File: config.mk
export PLATFORM = ihp-sg13g2
export DESIGN_NAME = kamacore_stage_if_flat
export DESIGN_NICKNAME = d
export VERILOG_FILES = /design/src/rtl/kamacore_pkg.sv /design/src/rtl/kamacore_pipeline_stage_if.sv /design/src/rtl/kamacore_fetch_fifo.sv /design/src/rtl/kamacore_stage_if.sv /design/src/flat_wrapper.sv
export SDC_FILE = /design/constraint.sdc
export NUM_CORES = 1
export LEC_CHECK = 0
export BUFFER_PORTS_ARGS = -buffer_cell sg13g2_buf_2
export CAP_MARGIN = 30
export CORE_MARGIN = 17
export CORE_UTILIZATION = 62
export CTS_CLUSTER_SIZE = 4
export DETAILED_ROUTE_END_ITERATION = 16
export GPL_TIMING_DRIVEN = 0
export MAX_ROUTING_LAYER = Metal4
export PLACE_DENSITY = 0.84
export SETUP_SLACK_MARGIN = 0.2
export SLEW_MARGIN = 10
export SYNTH_ARGS = -nofsm -noshare
export SYNTH_HDL_FRONTEND = slang
export SYNTH_SLANG_ARGS = --single-unit
File: constraint.sdc
create_clock -name clk -period 3.25 [get_ports clk]
set_input_delay 0.65 -clock clk [delete_from_list [all_inputs] [get_ports clk]]
set_output_delay 0.65 -clock clk [all_outputs]
set_load 0.01 [all_outputs]
File: src/rtl/kamacore_pkg.sv
// Shared types and constants for the kamacore pipeline stages.
package kamacore_pkg;

    localparam int CPU_WIDTH = 32;
    localparam logic [31:0] NOP_INSN = 32'h0000_0013;

    typedef struct packed {
        logic [31:0]          insn;
        logic [CPU_WIDTH-1:0] pc;
    } fetch_entry_t;

    function automatic logic [CPU_WIDTH-1:0] align_word(input logic [CPU_WIDTH-1:0] addr);
        return {addr[CPU_WIDTH-1:2], 2'b00};
    endfunction

endpackage

File: src/rtl/kamacore_pipeline_stage_if.sv
// Pipeline register bundle between two stages; the upstream stage is the master.
interface kamacore_pipeline_stage;
    import kamacore_pkg::*;

    logic [31:0]          instruction;
    logic [CPU_WIDTH-1:0] pc;
    logic                 valid;

    modport master (output instruction, output pc, output valid);
    modport slave  (input  instruction, input  pc, input  valid);

endinterface

File: src/rtl/kamacore_fetch_fifo.sv
// Small synchronous FIFO of fetched words; flush wins over push and pop.
module kamacore_fetch_fifo
    import kamacore_pkg::*;
#(
    parameter int DEPTH = 2
) (
    input  logic                     clk,
    input  logic                     rst,
    input  logic                     push,
    input  fetch_entry_t             push_data,
    input  logic                     pop,
    output fetch_entry_t             pop_data,
    input  logic                     flush,
    output logic [$clog2(DEPTH):0]   count,
    output logic                     empty,
    output logic                     full
);

    localparam int AW = (DEPTH > 1) ? $clog2(DEPTH) : 1;

    fetch_entry_t   mem [DEPTH];
    logic [AW-1:0]  rd_ptr;
    logic [AW-1:0]  wr_ptr;
    logic           do_push;
    logic           do_pop;

    assign empty    = (count == '0);
    assign full     = (count == ($clog2(DEPTH)+1)'(DEPTH));
    assign do_push  = push & ~full;
    assign do_pop   = pop & ~empty;
    assign pop_data = mem[rd_ptr];

    always_ff @(posedge clk) begin
        if (!rst || flush) begin
            rd_ptr <= '0;
            wr_ptr <= '0;
            count  <= '0;
        end else begin
            if (do_push) wr_ptr <= wr_ptr + AW'(1);
            if (do_pop)  rd_ptr <= rd_ptr + AW'(1);
            case ({do_push, do_pop})
                2'b10:   count <= count + 1'b1;
                2'b01:   count <= count - 1'b1;
                default: count <= count;
            endcase
        end
    end

    // Storage needs no reset; the pointers alone define what is valid.
    always_ff @(posedge clk) begin
        if (rst && !flush && do_push) mem[wr_ptr] <= push_data;
    end

endmodule

File: src/rtl/kamacore_stage_if.sv
// Instruction Fetch stage: owns the PC, issues credit-limited word fetches and feeds ID.
module kamacore_stage_if
    import kamacore_pkg::*;
#(
    parameter logic [CPU_WIDTH-1:0] RESET_PC   = '0,
    parameter int                   FIFO_DEPTH = 2
) (
    input  logic                 clk,
    input  logic                 rst,
    output logic                 imem_req_valid,
    input  logic                 imem_req_ready,
    output logic [CPU_WIDTH-1:0] imem_req_addr,
    input  logic                 imem_rsp_valid,
    input  logic [31:0]          imem_rsp_data,
    input  logic                 stall,
    input  logic                 redirect_valid,
    input  logic [CPU_WIDTH-1:0] redirect_pc,
    kamacore_pipeline_stage.master pipeline_if_id
);

    localparam int CW = $clog2(FIFO_DEPTH) + 1;

    logic [CPU_WIDTH-1:0] pc;
    logic [CPU_WIDTH-1:0] rsp_pc;
    logic [CW-1:0]        outstanding;
    logic [CW-1:0]        drop_cnt;
    logic [CW-1:0]        fifo_count;
    logic [CW:0]          in_use;
    logic                 fifo_empty;
    logic                 fifo_full;
    logic                 issue;
    logic                 dropping;
    logic                 push;
    logic                 pop;
    fetch_entry_t         push_entry;
    fetch_entry_t         head_entry;

    logic [31:0]          out_insn;
    logic [CPU_WIDTH-1:0] out_pc;
    logic                 out_valid;

    // Credits cover both buffered words and words still in flight, so the FIFO can never overflow.
    assign in_use         = {1'b0, outstanding} + {1'b0, fifo_count};
    assign imem_req_valid = rst & ~redirect_valid & (in_use < (CW+1)'(FIFO_DEPTH));
    assign imem_req_addr  = pc;
    assign issue          = imem_req_valid & imem_req_ready;
    assign dropping       = (drop_cnt != '0);
    assign push           = imem_rsp_valid & ~dropping & ~redirect_valid;
    assign pop            = ~redirect_valid & ~stall & ~fifo_empty;
    assign push_entry     = '{insn: imem_rsp_data, pc: rsp_pc};

    kamacore_fetch_fifo #(
        .DEPTH (FIFO_DEPTH)
    ) u_fifo (
        .clk       (clk),
        .rst       (rst),
        .push      (push),
        .push_data (push_entry),
        .pop       (pop),
        .pop_data  (head_entry),
        .flush     (redirect_valid),
        .count     (fifo_count),
        .empty     (fifo_empty),
        .full      (fifo_full)
    );

    // rsp_pc is the address of the next live response; responses come back in order.
    always_ff @(posedge clk) begin
        if (!rst) begin
            pc          <= RESET_PC;
            rsp_pc      <= RESET_PC;
            outstanding <= '0;
            drop_cnt    <= '0;
        end else begin
            case ({issue, imem_rsp_valid})
                2'b10:   outstanding <= outstanding + 1'b1;
                2'b01:   outstanding <= outstanding - 1'b1;
                default: outstanding <= outstanding;
            endcase
            if (redirect_valid) begin
                pc       <= align_word(redirect_pc);
                rsp_pc   <= align_word(redirect_pc);
                drop_cnt <= outstanding - CW'(imem_rsp_valid);
            end else begin
                if (issue)                     pc       <= pc + CPU_WIDTH'(4);
                if (push)                      rsp_pc   <= rsp_pc + CPU_WIDTH'(4);
                if (imem_rsp_valid && dropping) drop_cnt <= drop_cnt - 1'b1;
            end
        end
    end

    always_ff @(posedge clk) begin
        if (!rst) begin
            out_insn  <= NOP_INSN;
            out_pc    <= '0;
            out_valid <= 1'b0;
        end else if (redirect_valid || (!stall && fifo_empty)) begin
            out_insn  <= NOP_INSN;
            out_valid <= 1'b0;
        end else if (!stall) begin
            out_insn  <= head_entry.insn;
            out_pc    <= head_entry.pc;
            out_valid <= 1'b1;
        end
    end

    assign pipeline_if_id.instruction = out_insn;
    assign pipeline_if_id.pc          = out_pc;
    assign pipeline_if_id.valid       = out_valid;

endmodule

File: src/flat_wrapper.sv
// flat-port wrapper written by rule: the top's interface ports become plain ports
module kamacore_stage_if_flat import kamacore_pkg::*;
#(
    parameter logic [CPU_WIDTH-1:0] RESET_PC   = '0,
    parameter int                   FIFO_DEPTH = 2
)
  (clk, rst, imem_req_valid, imem_req_ready, imem_req_addr, imem_rsp_valid, imem_rsp_data, stall, redirect_valid, redirect_pc, pipeline_if_id_instruction, pipeline_if_id_pc, pipeline_if_id_valid);
  kamacore_pipeline_stage pipeline_if_id_i ();
  input  logic clk;
  input  logic rst;
  output logic imem_req_valid;
  input  logic imem_req_ready;
  output logic [CPU_WIDTH-1:0] imem_req_addr;
  input  logic imem_rsp_valid;
  input  logic [31:0] imem_rsp_data;
  input  logic stall;
  input  logic redirect_valid;
  input  logic [CPU_WIDTH-1:0] redirect_pc;
  output wire logic [$bits(pipeline_if_id_i.instruction)-1:0] pipeline_if_id_instruction;
  output wire logic [$bits(pipeline_if_id_i.pc)-1:0] pipeline_if_id_pc;
  output wire logic [$bits(pipeline_if_id_i.valid)-1:0] pipeline_if_id_valid;
  assign pipeline_if_id_instruction = pipeline_if_id_i.instruction;
  assign pipeline_if_id_pc = pipeline_if_id_i.pc;
  assign pipeline_if_id_valid = pipeline_if_id_i.valid;
  kamacore_stage_if #(.RESET_PC(RESET_PC), .FIFO_DEPTH(FIFO_DEPTH)) u_core (.clk(clk), .rst(rst), .imem_req_valid(imem_req_valid), .imem_req_ready(imem_req_ready), .imem_req_addr(imem_req_addr), .imem_rsp_valid(imem_rsp_valid), .imem_rsp_data(imem_rsp_data), .stall(stall), .redirect_valid(redirect_valid), .redirect_pc(redirect_pc), .pipeline_if_id(pipeline_if_id_i));
endmodule
File: ihp-sg13g2_excerpts/config.mk
# Some lines of ihp-sg13g2/config.mk
# The design's config.mk overrides what is set with ?=.
export DONT_USE_CELLS += \
sg13g2_lgcp_1 \
sg13g2_sighold \
sg13g2_slgcp_1 \
sg13g2_dfrbp_2
export MIN_ROUTING_LAYER    ?= Metal2
export MAX_ROUTING_LAYER    ?= Metal5
File: ihp-sg13g2_excerpts/tech.lef
# Some lines of ihp-sg13g2/lef/sg13g2_tech.lef
LAYER Metal1
  TYPE ROUTING ;
  DIRECTION HORIZONTAL ;
  PITCH 0.42 ;
  WIDTH 0.16 ;
END Metal1
LAYER Metal2
  TYPE ROUTING ;
  DIRECTION VERTICAL ;
  PITCH 0.48 ;
  WIDTH 0.20 ;
END Metal2
LAYER Metal3
  TYPE ROUTING ;
  DIRECTION HORIZONTAL ;
  PITCH 0.42 ;
  WIDTH 0.20 ;
END Metal3
LAYER Metal4
  TYPE ROUTING ;
  DIRECTION VERTICAL ;
  PITCH 0.48 ;
  WIDTH 0.20 ;
END Metal4
LAYER Metal5
  TYPE ROUTING ;
  DIRECTION HORIZONTAL ;
  PITCH 0.42 ;
  WIDTH 0.20 ;
END Metal5
# Some lines of ihp-sg13g2/lef/sg13g2_stdcell.lef
SITE CoreSite
  CLASS CORE ;
  SIZE 0.48 BY 3.78 ;
END CoreSite
File: ihp-sg13g2_excerpts/setRC.tcl
# Some lines of ihp-sg13g2/setRC.tcl
# kohm/um and pF/um, for estimates until the routed wires are extracted.
set_layer_rc -layer Metal2 -resistance 2.53519E-03 -capacitance 1.69121E-04
set_layer_rc -layer Metal3 -resistance 1.54329E-03 -capacitance 1.82832E-04
set_layer_rc -layer Metal4 -resistance 6.31424E-04 -capacitance 1.66454E-04
set_layer_rc -layer Metal5 -resistance 6.84051E-04 -capacitance 8.57431E-05
set_wire_rc -signal -resistance 2.07259E-03 -capacitance 1.73072E-04
set_wire_rc -clock -resistance 2.48603E-03 -capacitance 1.44812E-04
File: ihp-sg13g2_excerpts/cells.lib
/* Parts of the Liberty data used for synthesis and timing (excerpt, values as in the source). It
   holds, for a selection of cell families, the type with the most instances after synthesis of run
   1. It also covers part of the worst setup path after synthesis of run 1. Delay tables are given
   for some arcs of that path. The other tables are samples, cut to their first index points.
   Everything else is left out. */
/* ihp-sg13g2/lib/sg13g2_stdcell_typ_1p20V_25C.lib */
library (sg13g2_stdcell_typ_1p20V_25C) {
  delay_model : table_lookup;
  capacitive_load_unit (1,pf);
  leakage_power_unit : "1pW";
  time_unit : "1ns";
  voltage_unit : "1V";
  input_threshold_pct_fall : 50;
  input_threshold_pct_rise : 50;
  nom_temperature : 25;
  nom_voltage : 1.2;
  output_threshold_pct_fall : 50;
  output_threshold_pct_rise : 50;
  slew_lower_threshold_pct_fall : 20;
  slew_lower_threshold_pct_rise : 20;
  slew_upper_threshold_pct_fall : 80;
  slew_upper_threshold_pct_rise : 80;
  operating_conditions (sg13g2_stdcell_typ_1p20V_25C) {
    process : 1;
    temperature : 25;
    voltage : 1.2;
  }
  power_lut_template (POWER_7x7ds1) {
    variable_1 : input_transition_time;
    variable_2 : total_output_net_capacitance;
  }
  lu_table_template (TIMING_DELAY_7x7ds1) {
    variable_1 : input_net_transition;
    variable_2 : total_output_net_capacitance;
  }
  power_lut_template (passive_POWER_7x1ds1) {
    variable_1 : input_transition_time;
  }
  cell (sg13g2_a21oi_1) {
    area : 9.072;
    cell_leakage_power : 114.477;
    pin (Y) {
      direction : "output";
      function : "!((A1*A2)+B1)";
    }
    pin (A1) {
      direction : "input";
      capacitance : 0.00301392;
    }
    pin (A2) {
      direction : "input";
      capacitance : 0.00304949;
    }
    pin (B1) {
      direction : "input";
      capacitance : 0.00287829;
    }
  }
  cell (sg13g2_and3_1) {
    area : 12.7008;
    pin (X) {
      direction : "output";
      function : "(A*B*C)";
      timing () {
        related_pin : "A";
        timing_sense : positive_unate;
        timing_type : combinational;
        cell_rise (TIMING_DELAY_7x7ds1) {
          index_1 ("0.0186, 0.0966, 0.174, 0.3294, 0.6408, 1.263, 2.5074");
          index_2 ("0.001, 0.0234, 0.039, 0.0648, 0.108, 0.18, 0.3");
          values ( \
            "0.0899004, 0.165508, 0.209471, 0.281288, 0.400776, 0.599982, 0.93139", \
            "0.1217, 0.197818, 0.242069, 0.313883, 0.43344, 0.632438, 0.963896", \
            "0.144849, 0.222502, 0.266775, 0.338806, 0.458543, 0.657591, 0.989024", \
            "0.178454, 0.258423, 0.302779, 0.374426, 0.494357, 0.693771, 1.02473", \
            "0.226037, 0.313478, 0.357944, 0.429448, 0.548757, 0.747438, 1.07902", \
            "0.290366, 0.391842, 0.437284, 0.509197, 0.628273, 0.826591, 1.15729", \
            "0.379862, 0.503933, 0.553789, 0.627627, 0.746553, 0.945485, 1.27672" \
          );
        }
      }
    }
    pin (A) {
      direction : "input";
      capacitance : 0.00253572;
    }
    pin (B) {
      direction : "input";
      capacitance : 0.00251441;
    }
    pin (C) {
      direction : "input";
      capacitance : 0.00252248;
    }
  }
  cell (sg13g2_buf_2) {
    area : 9.072;
    pin (X) {
      direction : "output";
      function : "A";
      timing () {
        related_pin : "A";
        timing_sense : positive_unate;
        timing_type : combinational;
        cell_rise (TIMING_DELAY_7x7ds1) {
          index_1 ("0.0186, 0.0966, 0.174, 0.3294, 0.6408, 1.263, 2.5074");
          index_2 ("0.001, 0.0468, 0.078, 0.1296, 0.216, 0.36, 0.6");
          values ( \
            "0.0560683, 0.126202, 0.169967, 0.241918, 0.362315, 0.562233, 0.895548", \
            "0.0935084, 0.164723, 0.20844, 0.280341, 0.400506, 0.601202, 0.934418", \
            "0.117733, 0.190429, 0.234213, 0.306203, 0.42641, 0.626761, 0.960431", \
            "0.152792, 0.229717, 0.272788, 0.344359, 0.46425, 0.664215, 0.997503", \
            "0.200937, 0.287749, 0.330368, 0.401223, 0.520785, 0.719891, 1.05289", \
            "0.26609, 0.368462, 0.411913, 0.48229, 0.601108, 0.800279, 1.13212", \
            "0.354724, 0.48041, 0.528316, 0.600564, 0.719995, 0.917843, 1.24889" \
          );
        }
      }
    }
    pin (A) {
      direction : "input";
      capacitance : 0.00261926;
    }
  }
  cell (sg13g2_dfrbpq_1) {
    area : 48.9888;
    cell_leakage_power : 510.516;
    pin (Q) {
      direction : "output";
      function : "IQ";
    }
    pin (CLK) {
      direction : "input";
      capacitance : 0.00276968;
      internal_power () {
        rise_power (passive_POWER_7x1ds1) {
          index_1 ("0.0186, 0.0966, 0.174");
          values ( \
            "0.0110468, 0.0106605, 0.0106869" \
          );
        }
      }
    }
    pin (D) {
      direction : "input";
      capacitance : 0.00141962;
    }
    pin (RESET_B) {
      direction : "input";
      capacitance : 0.00508666;
    }
    ff (IQ,IQN) {
      clear : "RESET_B'";
      clocked_on : "CLK";
      next_state : "D";
    }
  }
  cell (sg13g2_mux2_1) {
    area : 18.144;
    cell_leakage_power : 246.339;
    pin (X) {
      direction : "output";
      function : "(!S*A0)+(S*A1)";
      internal_power () {
        related_pin : "S";
        rise_power (POWER_7x7ds1) {
          index_1 ("0.0186, 0.0966");
          index_2 ("0.001, 0.0234");
          values ( \
            "0.00907677, 0.00945737", \
            "0.00898543, 0.00934673" \
          );
        }
      }
    }
    pin (A0) {
      direction : "input";
      capacitance : 0.00278055;
    }
    pin (A1) {
      direction : "input";
      capacitance : 0.00288461;
    }
    pin (S) {
      direction : "input";
      capacitance : 0.00505031;
    }
  }
  cell (sg13g2_nor2b_1) {
    area : 9.072;
    pin (Y) {
      direction : "output";
      function : "!(A+!B_N)";
      timing () {
        related_pin : "B_N";
        timing_sense : positive_unate;
        timing_type : combinational;
        cell_rise (TIMING_DELAY_7x7ds1) {
          index_1 ("0.0186, 0.0966, 0.174, 0.3294, 0.6408, 1.263, 2.5074");
          index_2 ("0.001, 0.0234, 0.039, 0.0648, 0.108, 0.18, 0.3");
          values ( \
            "0.0718906, 0.203199, 0.292994, 0.441362, 0.689935, 1.10338, 1.79305", \
            "0.105429, 0.236985, 0.327056, 0.475574, 0.724119, 1.13847, 1.82787", \
            "0.126989, 0.258726, 0.348764, 0.49739, 0.746092, 1.15988, 1.85035", \
            "0.15766, 0.290193, 0.380441, 0.529099, 0.777586, 1.19165, 1.88131", \
            "0.199678, 0.335331, 0.425212, 0.574097, 0.822785, 1.23694, 1.92687", \
            "0.257633, 0.399417, 0.489182, 0.638048, 0.887326, 1.3009, 1.99071", \
            "0.33249, 0.488753, 0.578974, 0.728364, 0.977157, 1.39116, 2.08124" \
          );
        }
      }
    }
    pin (A) {
      direction : "input";
      capacitance : 0.00292348;
    }
    pin (B_N) {
      direction : "input";
      capacitance : 0.00226593;
    }
  }
}
Word level (Yosys, flattened, before mapping)
Memories as Yosys holds them, arrays and structs flattened. A register that Yosys moved wholly into a read port is not among the register bits.
Cells that the tools add are included.
W data, S select, Z words.
{"block": "totals", "in_bits": 70, "ff_bits": 137, "word_cells": 77, "ramBits": 128, "out_inout_bits": 98, "n_memories": 1}
{"block": "op_classes", "bitwise": 16, "reduce_logical": 19, "eq_ne": 5, "muxes": 12, "n_lt_le_gt_ge": 1, "addsub": 11}
{"memory": "u_core.u_fifo.mem", "depth": 2, "width": 64, "rd": 1, "rd_ports_with_merged_regs": 1, "wr": 1, "line_no": "kamacore_fetch_fifo.sv:21", "rtl": "fetch_entry_t mem [DEPTH];"}
{"cell": "$mux W32", "count": 4}
{"cell": "$add A32 B3 Y32 const B", "count": 2}
{"cell": "$reduce_bool A2 Y1", "count": 6}
{"cell": "$and A1 B1 Y1", "count": 9}
{"cell": "$pmux W2 S2", "count": 2}
{"cell": "$not A1 Y1", "count": 7}
{"cell": "$eq A2 B2 Y1 const B", "count": 3}
{"cell": "$sub A2 B1 Y2 const B", "count": 3}
{"cell": "$add A2 B1 Y2 const B", "count": 2}
{"cell": "$eq A2 B1 Y1 const B", "count": 2}
{"cell": "$logic_and A1 B1 Y1", "count": 4}
{"cell": "$mux W1", "count": 4}
{"cell": "$mux W2", "count": 2}
{"cell": "$reduce_or A2 Y1", "count": 2}
{"cell": "$add A2 B2 Y3", "count": 1}
{"cell": "$logic_not A1 Y1", "count": 3}
{"cell": "$lt A3 B2 Y1 const B", "count": 1}
{"cell": "$add A1 B1 Y1 const B", "count": 2}
{"cell": "$logic_not A2 Y1", "count": 1}
{"cell": "$logic_or A1 B1 Y1", "count": 2}
{"cell": "$reduce_and A2 Y1", "count": 1}
{"cell": "$sub A2 B1 Y2", "count": 1}

Logic depth before layout (Yosys ltp)
Gate-level depths: netlist of run 1.
{"block": "depth", "ltp_word": 8, "ltp_mapped": 9, "depth_no_buf": 5}

Modules after synthesis
From an unflattened synthesis of run 1, not the netlist that was laid out.
{"block": "unflattened", "hier_cells": 1171, "area_unflattened_um2": 23432.5}
{"mod": "kamacore_stage_if", "n_inst": 1, "cells_each": 795, "seq_area_each_um2": 6319.6, "area_each_um2": 12586.0}
{"mod": "kamacore_fetch_fifo", "n_inst": 1, "cells_each": 376, "seq_area_each_um2": 6515.5, "area_each_um2": 10846.5}

Worst setup path before layout of run 1
OpenSTA, ideal clock, no wires.
{"block": "synth_timing", "path_kind": "in2out", "startpoint": "input port rst", "endpoint": "output port imem_req_valid", "path_slack_ns": 1.557, "t_arrival_ns": 1.043, "stages": 4, "required_time_ns": 2.600, "path_cell_list": "buf_4 nor2b_1 buf_2 and3_1"}
{"block": "synth_between", "elab_chain_len": 2}
{"item": "from (decl)", "line_no": "flat_wrapper.sv:10", "rtl": "input logic rst;"}
{"item": "$and A1 B1 Y1 (2 in series)", "line_no": "kamacore_stage_if.sv:44", "rtl": "assign imem_req_valid = rst & ~redirect_valid & (in_use < (CW+1)'(FIFO_DEPTH));"}
{"item": "to (decl)", "line_no": "flat_wrapper.sv:11", "rtl": "output logic imem_req_valid;"}
No other way between the ends.

Worst setup path after layout of run 1
{"block": "layout_timing", "startpoint": "input port redirect_valid", "endpoint": "memory u_core.u_fifo.mem[0][52] (netlist bit)"}
{"block": "layout_between", "elab_chain_len": 6, "elab_cells_between_ends": 8}
{"item": "from (decl)", "line_no": "flat_wrapper.sv:17", "rtl": "input logic redirect_valid;"}
{"item": "$not A1 Y1", "line_no": "kamacore_stage_if.sv:48", "rtl": "assign push = imem_rsp_valid & ~dropping & ~redirect_valid;"}
{"item": "$and A1 B1 Y1", "line_no": "kamacore_stage_if.sv:48"}
{"item": "$and A1 B1 Y1", "line_no": "kamacore_fetch_fifo.sv:29", "rtl": "assign do_push = push & ~full;"}
{"item": "$logic_and A1 B1 Y1 *", "line_no": "kamacore_fetch_fifo.sv:51", "rtl": "if (rst && !flush && do_push) mem[wr_ptr] <= push_data;"}
{"item": "$mux W1 *", "line_no": "kamacore_fetch_fifo.sv:51"}
{"item": "$mux W1 (not written as such) *", "line_no": "kamacore_fetch_fifo.sv:51"}
{"item": "to (decl)", "line_no": "kamacore_fetch_fifo.sv:21"}
Mark *: on every way between the ends. The rest lies on a longest branch, timed or not.

The excerpt's cells in the synthesized netlist of run 1
{"cell": "dfrbpq_1", "count": 256, "area_um2": 12541.1}
{"cell": "mux2_1", "count": 161, "area_um2": 2921.2}
{"cell": "a21oi_1", "count": 153, "area_um2": 1388.0}
{"cell": "buf_2", "count": 20, "area_um2": 181.4}
{"cell": "and3_1", "count": 11, "area_um2": 139.7}
{"cell": "nor2b_1", "count": 9, "area_um2": 81.6}
{"cell": "types not in the excerpt (28)", "count": 523, "area_um2": 5029.0}
{"cell": "all cells", "count": 1133, "area_um2": 22282.1}

Worst setup path after synthesis of run 1, arc by arc
OpenSTA, ideal clock, no wires.
{"block": "synth_launch", "path_kind": "in2out", "input_arrival_ns": 0.6500}
{"cell": "buf_4", "pins": "A -> X", "edge_in_out": "rise -> rise", "input_transition_ns": 0.0000, "load_pF": 0.0158, "arc_delay_ns": 0.0729}
{"cell": "nor2b_1", "pins": "B_N -> Y", "edge_in_out": "rise -> rise", "input_transition_ns": 0.0324, "load_pF": 0.0027, "arc_delay_ns": 0.0876}
{"cell": "buf_2", "pins": "A -> X", "edge_in_out": "rise -> rise", "input_transition_ns": 0.0414, "load_pF": 0.0210, "arc_delay_ns": 0.0977}
{"cell": "and3_1", "pins": "A -> X", "edge_in_out": "rise -> rise", "input_transition_ns": 0.0545, "load_pF": 0.0100, "arc_delay_ns": 0.1350}
{"block": "synth_path_end", "t_arrival_ns": 1.0433, "required_time_ns": 2.6000, "path_slack_ns": 1.5567}

==> qor.yml, run 1 <==
status: "finished, violations left"
violations: "max-fanout violations"
hold_viol_final: 0
area_growth_pct: 33.5
yosysWarnings: 1
grt_overflow: 0
hold_slack_ns: 0.285
path_max_fanout: 8
layout.nets: 1771
finalCritPeriodShare: 0.649
port_buffers: 158
place.gp.congestion: 0.664
tritoncts: "built"
r2r-start: "u_core.drop_cnt[1]"
cts_setup_buffers: 0
grt_pass1_wl_um: 81500
max_cap_violations: 0
routedWlPerCell_um: 31.7
rows: 49
synth-seq-cells: 256
numCtsBuffers: 81
required_ns: 3.51
path_cells: "buf_2, buf_2, buf_1, inv_1, buf_1, nand2_1, nor3_2, buf_8, buf_8, buf_1, mux2_1"
antenna_found_initial: 0
clockRootBuffer: "buf_8"
diodes: 0
critPathBufInv: 8
final_layout_size_suffix_gt1_frac: 0.171
dr_total_vias: 10600
post-route-drc-count: 0
cp-start-kind: "primary input"
setup_viol: 0
synth_most_common_cell: "dfrbpq_1"
setup-tns-final_ns: 0
track_usage: 0.194
cts_num_sinks: 256
ios: 168
p_int_mw: 8.60
rsz0062_at_grt: "no"
sw_frac_of_total: 0.172
taps: 0
fin_area_um2: 29700
min_period_ns: 2.11
path_delay_family: "buffers and inverters"
clock_path_buffers: 3
drt_iter0_drc: 807
dieArea_um2: 50000
p_per_area_nw_per_um2: 350
dp_hpwl_um: 36100
syn_avg_cell_area_um2: 19.7
postCtsResizedCells: 0
share_comb_of_total_power: 0.064
synth_top_area_frac: 0.563
ir_worst_vdd_mv: 5.55
rr_worst_depth: 10
metal2_length_um: 28500
path_clk_slew_ns: 0.02
reg2reg_to: "u_core.u_fifo.mem[1][35]"
grt_start_max_net_pins: 17
power_mw: 10.4
wl_metal4_um: 3540
crit_path_frequent_cell: "buf_1"
synth_common_cells: "dfrbpq_1 (256), mux2_1 (161), a21oi_1 (153)"
die-height_um: 224
synth.top_cells.by_area: "dfrbpq_1 (56%), mux2_1 (13%), a21oi_1 (6.2%)"
syn_inst: 1133
path_class: "in2reg"
report.final.slew_viol_count: 0
metal3_length_um: 21900
cpMaxStageDelayCell: "buf_1"
placed_area_um2: 26100
via_per_inst: 6.23
synth_cell_type_count: 34
yosys.area.top_type: "dfrbpq_1"
clk_latency_ns: 0.38
grt_pass1_vias: 10600
final_core_util: 0.849
crit_path_end_kind: "register"
ant_nets: 0
holdBufCountCts: 0
startpoint: "redirect_valid"
drt-total-wl_um: 53900
cp.arrival_ns: 2.37
tightest_slew_ns: 0.389
drt-pass1-iter-count: 5
core_um2: 35000
max_freq_ghz: 0.474
pwr-share-clk: 0.470
die_w_um: 224
drv_fanout: 1
p_switching_mw: 1.79
slowest_delay_ns: 0.25
r2r_slack_ns: 1.41
hold_path_class: "reg2reg"
seq_area_frac_synth: 0.563
cts_max_level: 4
p_leak_nw: 617
pwr-share-seq: 0.466
synth_area_um2: 22300
slew_headroom: 0.845
start_util: 0.636
finClkSkew_ns: 0.00838
synth_flop_cell: "dfrbpq_1"
crit_cells: 11
crit_path_end: "u_core.u_fifo.mem[0][52]"
## state kept, by name (all words and copies together), names as in the netlist, named ones only
| signal | count |
|---|---|
| u_core.pipeline_if_id.valid | 1 |
| u_core.rsp_pc | 30 |
| u_core.pipeline_if_id.pc | 30 |
| u_core.u_fifo.rd_ptr | 1 |
| u_core.u_fifo.wr_ptr | 1 |
| u_core.u_fifo.count | 2 |
| u_core.pipeline_if_id.instruction | 32 |
| u_core.u_fifo.mem | 124 |
| u_core.outstanding | 2 |
| u_core.imem_req_addr | 30 |
| u_core.drop_cnt | 2 |
## how the worst min path moves through the flow
stage	cells after the start	startpoint	slack, ns	end
global placement	2	u_core.u_fifo.mem[1][26]	0.27	u_core.u_fifo.mem[1][26]
floorplan	2	u_core.u_fifo.mem[1][26]	0.26	u_core.u_fifo.mem[1][26]
finish	2	u_core.u_fifo.mem[1][27]	0.29	u_core.u_fifo.mem[1][27]
CTS	2	u_core.u_fifo.mem[1][27]	0.29	u_core.u_fifo.mem[1][27]
global route	2	u_core.u_fifo.mem[1][27]	0.31	u_core.u_fifo.mem[1][27]
detailed placement	2	u_core.u_fifo.mem[1][27]	0.28	u_core.u_fifo.mem[1][27]
## cell usage in the layout (no fill, tap or decap), types with 12 or more instances in the layout
cell type  instances
nand4_1           32
a22oi_1           14
buf_1            122
nand2_1           85
nand3_1           24
dfrbpq_1         256
xor2_1            37
nor2_1            55
inv_1             12
buf_4             16
buf_2            178
o21ai_1           52
xnor2_1           15
buf_16            80
a21oi_1          153
nand2b_1          70
tiehi            256
mux2_1           161
## worst register-to-register path, delay by kind of cell, from the launching register on
| family | cells | stage delay (ns) |
|---|---|---|
| buffers and inverters | 6 | 1.08 |
| multiplexers | 1 | 0.24 |
| AND/OR/NAND/NOR | 3 | 0.23 |
| flip-flops | 1 | 0.17 |
## metrics by stage
stage / setup WS (ns) / cells
after floorplan: 1.56 / 1391
after global placement: 1.31 / 1549
after detailed placement: 0.839 / 1618
after CTS: 1.21 / 1699
after global routing: 1.06 / 1699
final: 1.14 / 1699
## routing by layer
metal | vias to the layer above | share of wire | global-route usage
Metal1 | 5012 | - | -
Metal2 | 5056 | 0.53 | 0.372
Metal3 | 511 | 0.41 | 0.201
Metal4 | 0 | 0.066 | 0.00739
Metal5 | - | 0 | -
## kinds of logic (layout without fill, tap and decap cells)
logic type | after synthesis | count (layout) | share of synthesized area
buf+inv | 111 | 419 | 0.0493
mux | 161 | 161 | 0.131
other cells | 2 | 260 | 0.000651
flops | 256 | 256 | 0.563
simple gates | 329 | 329 | 0.130
xor+xnor | 52 | 52 | 0.0339
compound gates | 222 | 222 | 0.0921
## power by group through the flow
| stage | Combinational [mW] | Sequential, mW | Clock [mW] |
|---|---|---|---|
| finish | 0.670 | 4.84 | 4.88 |
| global route | 0.725 | 4.86 | 5.02 |
| CTS | 0.650 | 4.84 | 4.88 |
| detailed placement | 0.613 | 4.85 | 0 |
| global placement | 0.577 | 4.83 | 0 |
| floorplan | 0.436 | 4.81 | 0 |
## final cells by class
cell class              instances  area [um^2]
plain buffers                  99         1030
tie cells                     260         1890
fillers                      1040         5290
repair buffers                227         1930
multi-input cells             764         8630
clock buffers                  81         3650
flip-flops and latches        256        12500
inverters                      12         65.3
Power figures use the tool's default switching activity.
==> run 2: changes to the inputs <==
ABC_AREA = 1   (was not set)
CORE_UTILIZATION = 58   (was 62)
PLACE_DENSITY = 0.8   (was 0.84)
clock period = 2.1 ns   (was 3.25 ns; I/O delays follow)
==> qor.yml, run 2 <==
hold_start: "imem_rsp_data[14]"  # was u_core.u_fifo.mem[1][27]
r2r-start: "u_core.rsp_pc[2]"  # was u_core.drop_cnt[1]
p_per_area_nw_per_um2: 518  # was 350 nW/um^2
post-route-drc-count: 0  # unchanged
ant_nets: 0  # unchanged
start_util: 0.598  # was 0.636
crit_path_end_kind: "register"  # unchanged
taps: 0  # unchanged
routedWlPerCell_um: 27.9  # was 31.7 um
required_ns: 2.33  # was 3.51 ns
rows: 50  # was 49
hold_slack_ns: 0.222  # was 0.285 ns
rsz0062_at_grt: "yes"  # was no
largest_register_ffs: 124  # unchanged
max_cap_violations: 0  # unchanged
share_comb_of_total_power: 0.063  # was 0.064
synth-seq-cells: 256  # unchanged
diodes: 0  # unchanged
startpoint: "u_core.rsp_pc[2]"  # was redirect_valid
tritoncts: "built"  # unchanged
syn_avg_cell_area_um2: 15.8  # was 19.7 um^2
pwr-share-seq: 0.462  # was 0.466
regMostFlops: "u_core.u_fifo.mem"  # unchanged
sw_frac_of_total: 0.177  # was 0.172
final_layout_size_suffix_gt1_frac: 0.178  # was 0.171
fin_ws_ns: -0.745  # was 1.14 ns
synth_cell_type_count: 25  # was 34
cp.arrival_ns: 3.07  # was 2.37 ns
slew_headroom: 0.896  # was 0.845
max_freq_ghz: 0.352
synth_flop_cell: "dfrbpq_1"  # unchanged
drt-total-wl_um: 58700  # was 53900 um
top_layer_used: "Metal4"  # unchanged
layout.nets: 2171  # was 1771
synth_top_area_frac: 0.573  # was 0.563
tightest_slew_ns: 0.262  # was 0.389 ns
hold_path_class: "in2reg"  # was reg2reg
pwr-share-clk: 0.475  # was 0.470
holdBufCountCts: 0  # unchanged
cts_max_level: 4  # unchanged
syn_inst: 1384  # was 1133
grt_pass1_vias: 12100  # was 10600
min_period_ns: 2.84
cts_num_sinks: 256  # unchanged
die-height_um: 228  # was 224 um
p_int_mw: 13.2  # was 8.60 mW
setup_viol: 27  # was 0
numCtsBuffers: 81  # unchanged
drt_iter0_drc: 912  # was 807
crit_path_frequent_cell: "buf_1"  # unchanged
grt_overflow: 0  # unchanged
place.gp.congestion: 0.665  # was 0.664
ir_worst_vdd_mv: 12.3  # was 5.55 mV
cp-start-kind: "register"  # was primary input
synth_area_um2: 21900  # was 22300 um^2
synth_common_cells: "dfrbpq_1 (256), o21ai_1 (218), nand2_1 (196)"  # was dfrbpq_1 (256), mux2_1 (161), a21oi_1 (153)
layout_common_cells: "tiehi (256), buf_1 (249), dfrbpq_1 (249), o21ai_1 (218), buf_2 (206)"  # was dfrbpq_1 (256), tiehi (256), buf_2 (178), mux2_1 (161), a21oi_1 (153)
antenna_found_initial: 0  # unchanged
track_usage: 0.192  # was 0.194
path_clk_slew_ns: 0.02  # about the same
seq_area_frac_synth: 0.573  # was 0.563
drt-pass1-iter-count: 5  # unchanged
via_per_inst: 5.98  # was 6.23
violations: "max-fanout violations, negative setup slack"  # was max-fanout violations
placed_area_um2: 25800  # was 26100 um^2
fin_area_um2: 31000  # was 29700 um^2
p_switching_mw: 2.84  # was 1.79 mW
wl_metal4_um: 5770  # was 3540 um
synth.top_cells.by_area: "dfrbpq_1 (57%), o21ai_1 (9.0%), a21oi_1 (7.0%)"  # was dfrbpq_1 (56%), mux2_1 (13%), a21oi_1 (6.2%)
layout_commonest_cell: "tiehi"
clock_path_buffers: 3  # unchanged
clockRootBuffer: "buf_8"  # unchanged
dieArea_um2: 52100  # was 50000 um^2
p_leak_nw: 638  # was 617 nW
path_class: "reg2reg"  # was in2reg
status: "finished, violations left"  # unchanged
dr_total_vias: 12600  # was 10600
synth_most_common_cell: "dfrbpq_1"  # unchanged
core_um2: 36700  # was 35000 um^2
finClkSkew_ns: 0.0172  # was 0.00838 ns
dp_hpwl_um: 37900  # was 36100 um
area_growth_pct: 41.3  # was 33.5%
clk_latency_ns: 0.39  # was 0.38 ns
yosys.area.top_type: "dfrbpq_1"  # unchanged
slowest_delay_ns: 0.20  # was 0.25 ns
hold_viol_final: 0  # unchanged
finalCritPeriodShare: 1.35
path_max_fanout: 2  # was 8
ios: 168  # unchanged
die_w_um: 228  # was 224 um
yosysWarnings: 1  # unchanged
metal2_length_um: 29300  # was 28500 um
cpMaxStageDelayCell: "dfrbpq_2"  # was buf_1
drv_fanout: 1  # unchanged
report.final.slew_viol_count: 0  # unchanged
grt_pass1_wl_um: 84300  # was 81500 um
port_buffers: 159  # was 158
fillers: 1207  # was 1040
metal3_length_um: 23600  # was 21900 um
final_core_util: 0.844  # was 0.849
grt_start_max_net_pins: 17  # unchanged
[run 2: cell count changes after synthesis, sizes merged, moves of 22 or more]
cell   before  now
nor2b       9   33
o21ai      52  218
nor2       57   79
inv        12  139
nand3      24   48
xor2       37    2
nand2      85  199
mux2      161    1
nand4      32    6
[run 2: timing repair]
action,CTS,global route
setup buffers,103,30
pin swaps,33,46
setup endpoints to repair,173,144
resized for setup,52,71
hold endpoints to repair,0,0
[run 2: cells by family (layout without fill, tap and decap cells)]
family / Yosys count / in the layout / share of synthesized area
AOI/OAI and AO/OA: 428 / 428 / 0.184
xor gates and xnor gates: 6 / 6 / 0.00398
buffers and inverters: 235 / 696 / 0.0669
DFF: 256 / 256 / 0.573
muxes: 1 / 1 / 0.000828
other: 2 / 260 / 0.000663
and+or+nand+nor: 456 / 456 / 0.171
[run 2: per-layer routing]
layer / up-vias / track usage
Metal1: 5993 / -
Metal2: 5799 / 0.352
Metal3: 786 / 0.204
Metal4: 0 / 0.0155
Metal5: - / -
[run 2: power groups by stage]
stage / combinational, mW / clock (mW) / sequential, mW
global route: 1.12 / 7.82 / 7.43
global placement: 0.832 / 0 / 7.41
CTS: 0.936 / 7.57 / 7.39
detailed placement: 0.892 / 0 / 7.42
floorplan: 0.582 / 0 / 7.39
finish: 1.01 / 7.61 / 7.40
[run 2: worst paths after layout]
| kind | endpoint | slack, ns | cells past startpoint |
|---|---|---|---|
| worst max register to register | u_core.rsp_pc[5] | -0.74 | 33 |
| worst max-delay path | u_core.rsp_pc[5] | -0.74 | 33 |
| worst min register to register | u_core.u_fifo.mem[0][8] | 0.29 | 2 |
| worst min-delay path | u_core.u_fifo.mem[1][46] | 0.22 | 3 |
[run 2: per-stage QoR]
step / worst slack (ns) / setup TNS [ns] / power, mW / instances
floorplan: -0.155 / -0.944 / 7.98 / 1642
global placement: -0.653 / -90.71 / 8.24 / 1801
detailed placement: -0.859 / -116.21 / 8.32 / 1885
CTS: -0.318 / -4.35 / 15.9 / 2073
global route: -0.871 / -14.22 / 16.4 / 2103
finish: -0.745 / -11.08 / 16.0 / 2103
[run 2: worst max-delay path: cells and delay by family (launching register included)]
family                 cells  cell delay [ns]
AO/OA/AOI/OAI              2             0.27
buffers and inverters     29             2.07
flip-flops                 1             0.20
AND/OR/NAND/NOR            2             0.15
[run 2: final cells by class]
cell class	instances	area, um^2	area share
repair buffers	376	3310	0.107
plain buffers	96	726	0.0234
tie cells	260	1890	0.0610
clock buffers	85	3680	0.119
multi-input cells	891	8000	0.258
inverters	139	797	0.0257
flip-flops and latches	256	12600	0.406
==> run 3: changes to the inputs <==
CORE_UTILIZATION = 52   (was 58)
PLACE_DENSITY = 0.75   (was 0.8)
clock period = 2.4 ns   (was 2.1 ns; I/O delays follow)
==> qor.yml, run 3 (synthesis results as in run 2) <==
track_usage: 0.168  # was 0.192
ant_nets: 0  # unchanged
final_core_util: 0.751  # was 0.844
clockRootBuffer: "buf_8"  # unchanged
grt_pass1_vias: 12000  # was 12100
via_per_inst: 5.71  # was 5.98
max_freq_ghz: 0.384  # was 0.352 GHz
die_w_um: 239  # was 228 um
post-route-drc-count: 0  # unchanged
required_ns: 2.63  # was 2.33 ns
final_cell_count_no_fill: 2096  # was 2103
cp-start-kind: "register"  # unchanged
drt-total-wl_um: 54200  # was 58700 um
min_period_ns: 2.61  # was 2.84 ns
cts_max_level: 4  # unchanged
rr_worst_depth: 29  # was 33
violations: "max-fanout violations, negative setup slack"  # unchanged
crit_path_end_kind: "register"  # unchanged
cts_num_sinks: 256  # unchanged
layout.nets: 2165  # was 2171
fin_ws_ns: -0.207  # was -0.745 ns
sw_frac_of_total: 0.172  # was 0.177
dp_hpwl_um: 38300  # was 37900 um
pre_cts_slack_ns: -0.607  # was -0.859 ns
finalCritPeriodShare: 1.09  # was 1.35
finClkSkew_ns: 0.00740  # was 0.0172 ns
grt_start_max_net_pins: 17  # unchanged
hold_viol_final: 0  # unchanged
final_layout_size_suffix_gt1_frac: 0.166  # was 0.178
cpMaxStageDelayCell: "dfrbpq_2"  # unchanged
dp.cells: 1885  # unchanged
drt_iter0_drc: 808  # was 912
area_growth_pct: 40.5  # was 41.3%
hold_path_class: "reg2reg"  # was in2reg
numCtsBuffers: 81  # unchanged
slew_headroom: 0.896  # about the same
share_comb_of_total_power: 0.060  # was 0.063
drv_fanout: 1  # unchanged
report.final.slew_viol_count: 0  # unchanged
dr_total_vias: 12000  # was 12600
pwr-share-clk: 0.475  # about the same
hold_slack_ns: 0.285  # was 0.222 ns
p_switching_mw: 2.38  # was 2.84 mW
holdBufCountCts: 0  # unchanged
pwr-share-seq: 0.465  # was 0.462
taps: 0  # unchanged
fin_area_um2: 30800  # was 31000 um^2
rsz0062_at_grt: "yes"  # unchanged
ir_worst_vdd_mv: 8.75  # was 12.3 mV
regMostFlops: "u_core.u_fifo.mem"  # unchanged
status: "finished, violations left"  # unchanged
max_cap_violations: 0  # unchanged
clk_latency_ns: 0.39  # about the same
slowest_delay_ns: 0.18  # was 0.20 ns
grt_overflow: 0  # unchanged
dieArea_um2: 57200  # was 52100 um^2
crit_path_frequent_cell: "buf_1"  # unchanged
power_mw: 13.9  # was 16.0 mW
diodes: 0  # unchanged
placed_area_um2: 25800  # about the same
die-height_um: 239  # was 228 um
path_max_fanout: 3  # was 2
setup-tns-final_ns: -1.38  # was -11.08 ns
holdPathStages: 2  # was 3
place.gp.congestion: 0.694  # was 0.665
routedWlPerCell_um: 25.9  # was 27.9 um
tritoncts: "built"  # unchanged
core_um2: 41000  # was 36700 um^2
setup_viol: 18  # was 27
drt-pass1-iter-count: 5  # unchanged
antenna_found_initial: 0  # unchanged
clock_path_buffers: 3  # unchanged
rows: 53  # was 50
p_per_area_nw_per_um2: 452  # was 518 nW/um^2
tightest_slew_ns: 0.260  # was 0.262 ns
grt_pass1_wl_um: 81900  # was 84300 um
port_buffers: 159  # unchanged
p_leak_nw: 873  # was 638 nW
largest_register_ffs: 124  # unchanged
start_util: 0.535  # was 0.598
ios: 168  # unchanged
p_int_mw: 11.5  # was 13.2 mW
path_clk_slew_ns: 0.02  # about the same
path_class: "reg2reg"  # unchanged
cp.arrival_ns: 2.84  # was 3.07 ns
layout_commonest_cell: "buf_1"  # was tiehi
layout_common_cells: "buf_1 (265), tiehi (256), dfrbpq_1 (249), o21ai_1 (218), buf_2 (193)"  # was tiehi (256), buf_1 (249), dfrbpq_1 (249), o21ai_1 (218), buf_2 (206)
run 3: area by class of cell:
type                            count  area (um^2)
Sequential cell                   256        12600
Fill cell                        1744        10200
Multi-Input combinational cell    891         7980
Clock buffer                       84         3670
Timing Repair Buffer              370         3170
Tie cell                          260         1890
Inverter                          139          793
Buffer                             96          709
run 3: per-layer routing:
layer | GRT usage | up-vias | wire length, um | share of wire
Metal3 | 0.181 | 514 | 22500 | 0.42
Metal4 | 0.00937 | 0 | 3820 | 0.070
Metal2 | 0.311 | 5474 | 27900 | 0.51
Metal1 | - | 5970 | - | -
Metal5 | - | - | 0 | 0
run 3: final timing paths:
kind,startpoint,end,slack (ns)
hold / removal,u_core.u_fifo.mem[0][28],u_core.u_fifo.mem[0][28],0.28
setup reg to reg,u_core.rsp_pc[3],u_core.rsp_pc[10],-0.21
hold reg to reg,u_core.u_fifo.mem[0][28],u_core.u_fifo.mem[0][28],0.28
setup / recovery,u_core.rsp_pc[3],u_core.rsp_pc[10],-0.21
run 3: what timing repair did:
| item | in CTS | in global routing |
|---|---|---|
| pin swaps | 24 | 37 |
| endpoints found under the hold margin | 0 | 0 |
| resized for setup | 33 | 57 |
| setup endpoints to repair | 157 | 46 |
| setup buffers | 111 | 16 |
run 3: worst max-delay path, delay by kind of cell (launching register included):
kind	cells	cell delay [ns]
DFF	1	0.18
and+or+nand+nor	4	0.42
AOI/OAI and AO/OA	3	0.30
buffers and inverters	22	1.56
run 3: power by group through the flow:
stage	clock network (mW)	registers (mW)	logic [mW]
detailed placement	0	6.50	0.779
floorplan	0	6.47	0.509
CTS	6.62	6.46	0.802
global placement	0	6.48	0.732
finish	6.60	6.47	0.828
global route	6.81	6.49	0.923
